File: config.mk
export PLATFORM = asap7
export DESIGN_NAME = sliced_serial_alu
export DESIGN_NICKNAME = d
export VERILOG_FILES = /design/src/rtl/sliced_serial_alu.sv
export SDC_FILE = /design/constraint.sdc
export NUM_CORES = 1
export LEC_CHECK = 0
export ABC_AREA = 1
export BUFFER_PORTS_ARGS = -buffer_cell BUFx2_ASAP7_75t_R
export CORE_UTILIZATION = 50
export CORNER = TC
export CTS_BUF_LIST = BUFx8_ASAP7_75t_R
export DETAILED_ROUTE_END_ITERATION = 10
export PLACE_DENSITY = 0.74
export SLEW_MARGIN = 10
export SYNTH_ARGS = -nofsm -noshare
export SYNTH_HDL_FRONTEND = slang
export SYNTH_SLANG_ARGS = --single-unit
File: constraint.sdc
# times in ps, capacitances in fF
create_clock -name CLK -period 430 [get_ports CLK]
set_input_delay 107.5 -clock CLK [delete_from_list [all_inputs] [get_ports CLK]]
set_output_delay 107.5 -clock CLK [all_outputs]
set_load 5 [all_outputs]
File: src/rtl/sliced_serial_alu.sv
// Bit-serial-by-slice ALU: WIDTH-bit operands processed SLICE bits per clock, LSB slice first.
// Optional overflow output V enabled by defining SLICED_ALU_OVF_EN.
module sliced_serial_alu #(
   parameter int WIDTH = 16,
   parameter int SLICE = 4
) (
   input  logic             CLK,
   input  logic             RST,
   input  logic             START,
   input  logic [WIDTH-1:0] A,
   input  logic [WIDTH-1:0] B,
   input  logic [1:0]       S,
   input  logic             M,
   input  logic             Pin,
   output logic             BUSY,
   output logic             DONE,
   output logic [WIDTH-1:0] R,
   output logic             Pout,
`ifdef SLICED_ALU_OVF_EN
   output logic             V,
`endif
   output logic             ZERO
);

   localparam int NSLICE = WIDTH / SLICE;
   localparam int CW     = (NSLICE > 1) ? $clog2(NSLICE) : 1;
   localparam logic [CW-1:0] LAST = CW'(NSLICE - 1);

   localparam logic IDLE = 1'b0;
   localparam logic RUN  = 1'b1;

   logic             state;
   logic [CW-1:0]    cnt;
   logic             carry;
   logic [WIDTH-1:0] partial;
   logic [WIDTH-1:0] opa, opb;
   logic [1:0]       ops;
   logic             opm;

   logic [SLICE-1:0] sa, sb, bsel, rs;
   logic [SLICE:0]   sum;
   logic             cn;
   logic [WIDTH-1:0] partial_n;
`ifdef SLICED_ALU_OVF_EN
   logic             vn;
`endif

   assign BUSY = (state == RUN);

   always_comb begin
      sa = opa[cnt*SLICE +: SLICE];
      sb = opb[cnt*SLICE +: SLICE];
      case (ops)
         2'b00:   bsel = sb;
         2'b01:   bsel = ~sb;
         2'b10:   bsel = '0;
         default: bsel = '1;
      endcase
      sum = {1'b0, sa} + {1'b0, bsel} + {{SLICE{1'b0}}, carry};
      if (opm) begin
         case (ops)
            2'b00:   rs = sa & sb;
            2'b01:   rs = sa | sb;
            2'b10:   rs = sa ^ sb;
            default: rs = ~sa;
         endcase
         cn = 1'b0;
      end else begin
         rs = sum[SLICE-1:0];
         cn = sum[SLICE];
      end
      partial_n = partial;
      partial_n[cnt*SLICE +: SLICE] = rs;
`ifdef SLICED_ALU_OVF_EN
      // carry into the MSB recovered from its sum bit and its two addend bits
      vn = ~opm & (sum[SLICE] ^ sum[SLICE-1] ^ sa[SLICE-1] ^ bsel[SLICE-1]);
`endif
   end

   always_ff @(posedge CLK or posedge RST) begin
      if (RST) begin
         state   <= IDLE;
         cnt     <= '0;
         carry   <= 1'b0;
         partial <= '0;
         opa     <= '0;
         opb     <= '0;
         ops     <= '0;
         opm     <= 1'b0;
         DONE    <= 1'b0;
         R       <= '0;
         Pout    <= 1'b0;
         ZERO    <= 1'b0;
`ifdef SLICED_ALU_OVF_EN
         V       <= 1'b0;
`endif
      end else begin
         DONE <= 1'b0;
         case (state)
            IDLE: begin
               if (START) begin
                  opa     <= A;
                  opb     <= B;
                  ops     <= S;
                  opm     <= M;
                  carry   <= M ? 1'b0 : Pin;
                  cnt     <= '0;
                  partial <= '0;
                  state   <= RUN;
               end
            end
            default: begin
               partial <= partial_n;
               carry   <= cn;
               cnt     <= cnt + 1'b1;
               if (cnt == LAST) begin
                  state <= IDLE;
                  R     <= partial_n;
                  Pout  <= cn;
                  ZERO  <= (partial_n == '0);
                  DONE  <= 1'b1;
`ifdef SLICED_ALU_OVF_EN
                  V     <= vn;
`endif
               end
            end
         endcase
      end
   end

endmodule

# [Word-level counts from Yosys, hierarchy flattened]
# Index checks and enable logic that the tools add are counted.
[totals] elab_cells=51 regBits=74 out_inout_bits=20 in_bits=39
[classes] shifts=4 bitwise_logic=6 n_reduce_logical=5 add_sub_neg=4 eq_ne=3 muxes=17
[ops] operator="4-bit negator with 34-bit output" count=1
[ops] operator="4-bit by 34-bit variable shift with 16-bit output, first input constant" count=1
[ops] operator="4-bit by 34-bit variable part select with 16-bit output" count=1
[ops] operator="16-bit 2-to-1 mux" count=2
[ops] operator="16-bit by 5-bit variable part select with 4-bit output" count=2
[ops] operator="4-bit one-hot mux with 3 select lines" count=2
[ops] operator="16-bit bitwise mux" count=1
[ops] operator="16-bit zero test" count=1
[ops] operator="1-bit 2-to-1 mux" count=9
[ops] operator="4-bit NOT" count=2
[ops] operator="4-bit by 4-bit adder with 5-bit output" count=1
[ops] operator="5-bit by 1-bit adder with 5-bit output" count=1
[ops] operator="4-bit AND" count=1
[ops] operator="2-bit equality test, second input constant" count=2
[ops] operator="2-bit 2-to-1 mux" count=2
[ops] operator="4-bit 2-to-1 mux" count=1
[ops] operator="4-bit OR" count=1
[ops] operator="2-bit AND reduction" count=2
[ops] operator="4-bit bitwise XOR" count=1
[ops] operator="2-bit by 1-bit adder with 2-bit output, second input constant" count=1
[ops] operator="2-bit by 1-bit equality test with 1-bit output, second input constant" count=1
[ops] operator="2-bit zero test" count=1
[ops] operator="2-bit nonzero test" count=1
[ops] operator="1-bit NOT" count=1

# [Longest topological paths before layout]
[depth] depth_word=9 mapped_depth=20 ltp_nobuf=18

# [Worst setup path before layout]
# No wires, ideal clock.
[synth_path] kind="register -> register" start="register ops[0]" end="register ZERO" stages_incl_launch_ff=18 period_less_slack_ps=469.6 setup_slack_ps=-39.6 arrival_ps=460.9 path_buffers=0 setup_time_ps=8.7 required_time_ps=421.3 path_cell_list="DFFASRHQNx1 INVx2 NAND2x2 AND2x4 NOR2x1 AO21x1 FAx1 INVx1 FAx1 AND2x2 AOI21x1 AOI21x1 NAND2x1 NOR2x1 NAND2x1 NOR2x1 NAND2x1 OAI21x1"
[synth_between] elab_chain_cells=8 word_cells_on_any_way=11 cone_classes="add/sub (2); eq/ne (2); shift (1); mux (4); reduce/logical (2)"
[synth_lines] item="start: declaration" line_no="37" source="logic [1:0] ops;"
[synth_lines] item="start signal: assignment" line_no="88" source="ops <= '0;"
[synth_lines] item="start signal: assignment" line_no="104" source="ops <= S;"
[synth_lines] item="2-bit equality test, or another cell as far along" line_no="53, 61"
[synth_lines] item="4-bit one-hot mux with 3 select lines" line_no="53" source="case (ops)"
[synth_lines] item="4-bit by 4-bit adder with 5-bit output" line_no="59" source="sum = {1'b0, sa} + {1'b0, bsel} + {{SLICE{1'b0}}, carry};"
[synth_lines] item="5-bit by 1-bit adder with 5-bit output" line_no="59"
[synth_lines] item="4-bit 2-to-1 mux *" line_no="60" source="if (opm) begin"
[synth_lines] item="4-bit by 34-bit variable part select with 16-bit output *" line_no="73" source="partial_n[cnt*SLICE +: SLICE] = rs;"
[synth_lines] item="16-bit bitwise mux *" line_no="73"
[synth_lines] item="16-bit zero test *" line_no="120" source="ZERO <= (partial_n == '0);"
[synth_lines] item="end signal: assignment" line_no="120"
[synth_lines] item="end: declaration" line_no="22" source="output logic ZERO"
# Every way passes the cells marked *; elsewhere a longest branch is shown, timed or not.
# A chain may end at the register's enable or synchronous reset.

# [Final worst setup path]
[layout_path] start="register cnt[0]" end="register ZERO"
[layout_between] elab_chain_cells=9 word_cells_on_any_way=19 cone_classes="add/sub (3); eq/ne (1); shift (4); mux (4); bitwise (5); reduce/logical (2)"
[layout_lines] item="start: declaration" line_no="33" source="logic [CW-1:0] cnt;"
[layout_lines] item="start signal: assignment" line_no="115" source="cnt <= cnt + 1'b1;"
[layout_lines] item="16-bit by 5-bit variable part select with 4-bit output" line_no="52" source="sb = opb[cnt*SLICE +: SLICE];"
[layout_lines] item="4-bit NOT" line_no="55" source="2'b01: bsel = ~sb;"
[layout_lines] item="4-bit one-hot mux with 3 select lines" line_no="53"
[layout_lines] item="4-bit by 4-bit adder with 5-bit output" line_no="59"
[layout_lines] item="5-bit by 1-bit adder with 5-bit output" line_no="59"
[layout_lines] item="4-bit 2-to-1 mux" line_no="60"
[layout_lines] item="4-bit by 34-bit variable part select with 16-bit output" line_no="73"
[layout_lines] item="16-bit bitwise mux" line_no="73"
[layout_lines] item="16-bit zero test" line_no="120"
# Several ways; a longest one is shown, not always the timed one.

==> results_dict.tcl <==
set metrics [dict create \
    outcome "finished, violations left" \
    failed_checks "setup timing" \
    grt_pass1_wl_um 2050 \
    m4_length_um 106 \
    final_common_cell "NOR2x1" \
    syn_to_final_growth_pct 22.8 \
    skew_ps 4.30 \
    grt_start_max_net_pins 46 \
    p_per_area_mw_per_mm2 19700 \
    die_w_um 13.4 \
    setup_ws_ps -9.89 \
    dp.cells 698 \
    multi_input_area_um2 31.1 \
    n_antenna_cell 0 \
    drt-initial-drc-count 85 \
    ff_latch_area_um2 28.1 \
    synth_fa_ha_area_share_pct 0.634 \
    synth_xor_area_share_pct 0.272 \
    grt_usage_pct 8.88 \
    synth.area.top_cells "DFFASRHQNx1 44%, NOR2x1 11%, AO21x1 8.3%" \
    crit_required_ps 480 \
    period_minus_slack_ps 440 \
    synth-compound-area-share_pct 23.0 \
    clock_latency_ps 56 \
    grt_pass1_vias 4395 \
    grt_setup_unrepaired "yes" \
    drtPass1Iterations 3 \
    hold_violations 0 \
    ys_ff_latch 74 \
    clock_sinks 74 \
    start_kind "flop" \
    port_buffers 58 \
    clock_path_buffers 2 \
    antenna_left 0 \
    post-place-ws_ps -15.7 \
    clockRootBuffer "BUFx8" \
    m3_length_um 618 \
    setup_viol 1 \
    synth_comb_area_leader "simple AND/OR/NAND/NOR gates" \
    drv_cap 0 \
    syn-instance-count 471 \
    postSynthAreaPerCell_um2 0.137 \
    fillers 645 \
    grt.overflow.total 0 \
    cts_hold_buf 0 \
    rows 41 \
    slew_viol_final 0 \
    clkTransAtPathRegs_ps 16 \
    tightest_slew_ps 164 \
    drive_above_1_share_pct 24.3 \
    drcViolationCount 0 \
    final_area_um2 79.1 \
    fmax_mhz 2270 \
    final_cell_mix "77 x NOR2x1, 74 x DFFASRHQNx1, 74 x TIEHIx1" \
    viasPerCell 6.22 \
    critical_path_class "reg -> reg" \
    leakage_uw 0.0516 \
    slew_headroom_pct 48.6 \
    hold_ws_ps 57.9 \
    vdd_drop_max_mv 9.46 \
    synth-seq-area-share_pct 43.5 \
    worst_hold_path_type "reg -> reg" \
    path_max_fanout 5 \
    cts_tree "done" \
    fp.dieH_um 13.4 \
    cts.htree.levels 3 \
    gp_congestion 0.529 \
    period_share_pct 102 \
    instances_no_fill 719 \
    dpl_cell_area_um2 75.5 \
    io_pins 59 \
    synthesis.area_um2 64.4 \
    wl_per_cell_um 1.68 \
    start_util_pct 51.6 \
    yosysTopAreaCell "DFFASRHQNx1" \
    synth-simple-area-share_pct 23.9 \
    yosys_warnings 1 \
    ff2ff_setup_slack_ps -10 \
    wirelength_um 1210 \
    post-route-util_pct 63.3 \
    worst_setup_path_end_kind "flop" \
    vias 4471 \
    yosys.area.top_type_share_pct 43.5 \
    m2_length_um 448 \
    worstPathArrival_ps 490 \
    nNetsFinal 673 \
    synthDistinctLibCells 33 \
    hpwl_um 912 \
    numCtsBuffers 9 \
    core_um2 125 \
    die_area_um2 178 \
]
state kept, by name, summed over array words and instances, names as in the netlist:
register	cells
carry	1
Pout	1
partial	16
DONE	1
opb	16
cnt	2
opa	16
opm	1
BUSY	1
ops	2
ZERO	1
R	16
repair_timing:
action                                  CTS  global route
pin swaps                                 0             6
endpoints found under the setup margin    1            18
resized for setup                         1            10
setup buffers                             1             5
synth_stat cells:
cell type	number
AND2x2	10
AND2x4	1
AND3x1	20
AO21x1	61
AO22x1	7
AO32x1	1
AOI211x1	1
AOI21x1	37
AOI22x1	2
BUFx12f	2
BUFx2	17
BUFx3	3
BUFx4f	1
BUFx6f	2
DFFASRHQNx1	74
FAx1	2
INVx1	62
INVx2	4
INVx3	1
INVx5	1
NAND2x1	32
NAND2x2	2
NAND3x1	8
NAND3x2	1
NOR2x1	79
NOR2x2	4
OA21x2	2
OAI21x1	16
OAI22x1	11
OR2x2	2
OR3x1	3
TIEHIx1	1
XOR2x1	1
power by group:
part           internal, µW  switching (µW)  total, µW
logic                   413             595       1010
registers               317            61.2        378
clock network          92.4            80.4        173
total                   822             737       1560
cell families (layout without fill, tap and decap cells):
logic type | count (synthesis) | count (layout)
and+or+nand+nor | 162 | 162
AOI/OAI and AO/OA | 138 | 138
buffers and inverters | 93 | 186
DFF | 74 | 74
adders and majority gates | 2 | 2
other | 1 | 74
xor gates and xnor gates | 1 | 1
worst max-delay path, stage by stage, from the launching register on:
cell	delay [ps]
DFFASRHQNx1	63
BUFx6f	28
NOR2x2	13
INVx2	10
AOI21x1	10
NOR2x1	19
NOR2x1	12
AO21x1	26
FAx1	27
INVx1	23
FAx1	43
AND2x2	25
AOI21x1	29
AOI21x1	19
NAND2x1	18
NOR2x1	16
NAND2x1	14
NOR2x1	13
NAND2x1	14
OAI21x1	11
metrics by stage:
stage / TNS, ps / power [µW]
after floorplan: -35.8 / 1180
after global placement: -5.47 / 1340
after detailed placement: -15.7 / 1350
after CTS: -14.2 / 1530
after global routing: -98.3 / 1620
final: -9.89 / 1560
layout make-up:
cell class / instances / area share (%)
timing repair buffer: 102 / 10.8
clock inverter: 5 / 0.571
tap: 82 / 3.02
sequential: 74 / 35.5
clock buffer: 11 / 2.43
tie: 74 / 4.09
inverter: 68 / 4.28
multi-input combinational: 303 / 39.3
final timing paths:
kind	cells past startpoint	startpoint	end
min in group asynchronous	2	RST	opa[1]
min	1	R[8]	R[8]
max reg2reg	19	cnt[0]	ZERO
min reg2reg	1	R[8]	R[8]
max	19	cnt[0]	ZERO
max in group asynchronous	3	RST	R[4]
routing by layer:
| metal | GRT usage [%] | share of wire (%) |
|---|---|---|
| M2 | 19.6 | 37 |
| M3 | 18.0 | 51 |
| M4 | 3.20 | 8.8 |
| M5 | 2.78 | 3.0 |
| M6 | 0 | 0 |
| M7 | 0 | 0 |
Note: power is estimated with default switching activity, not from simulation.
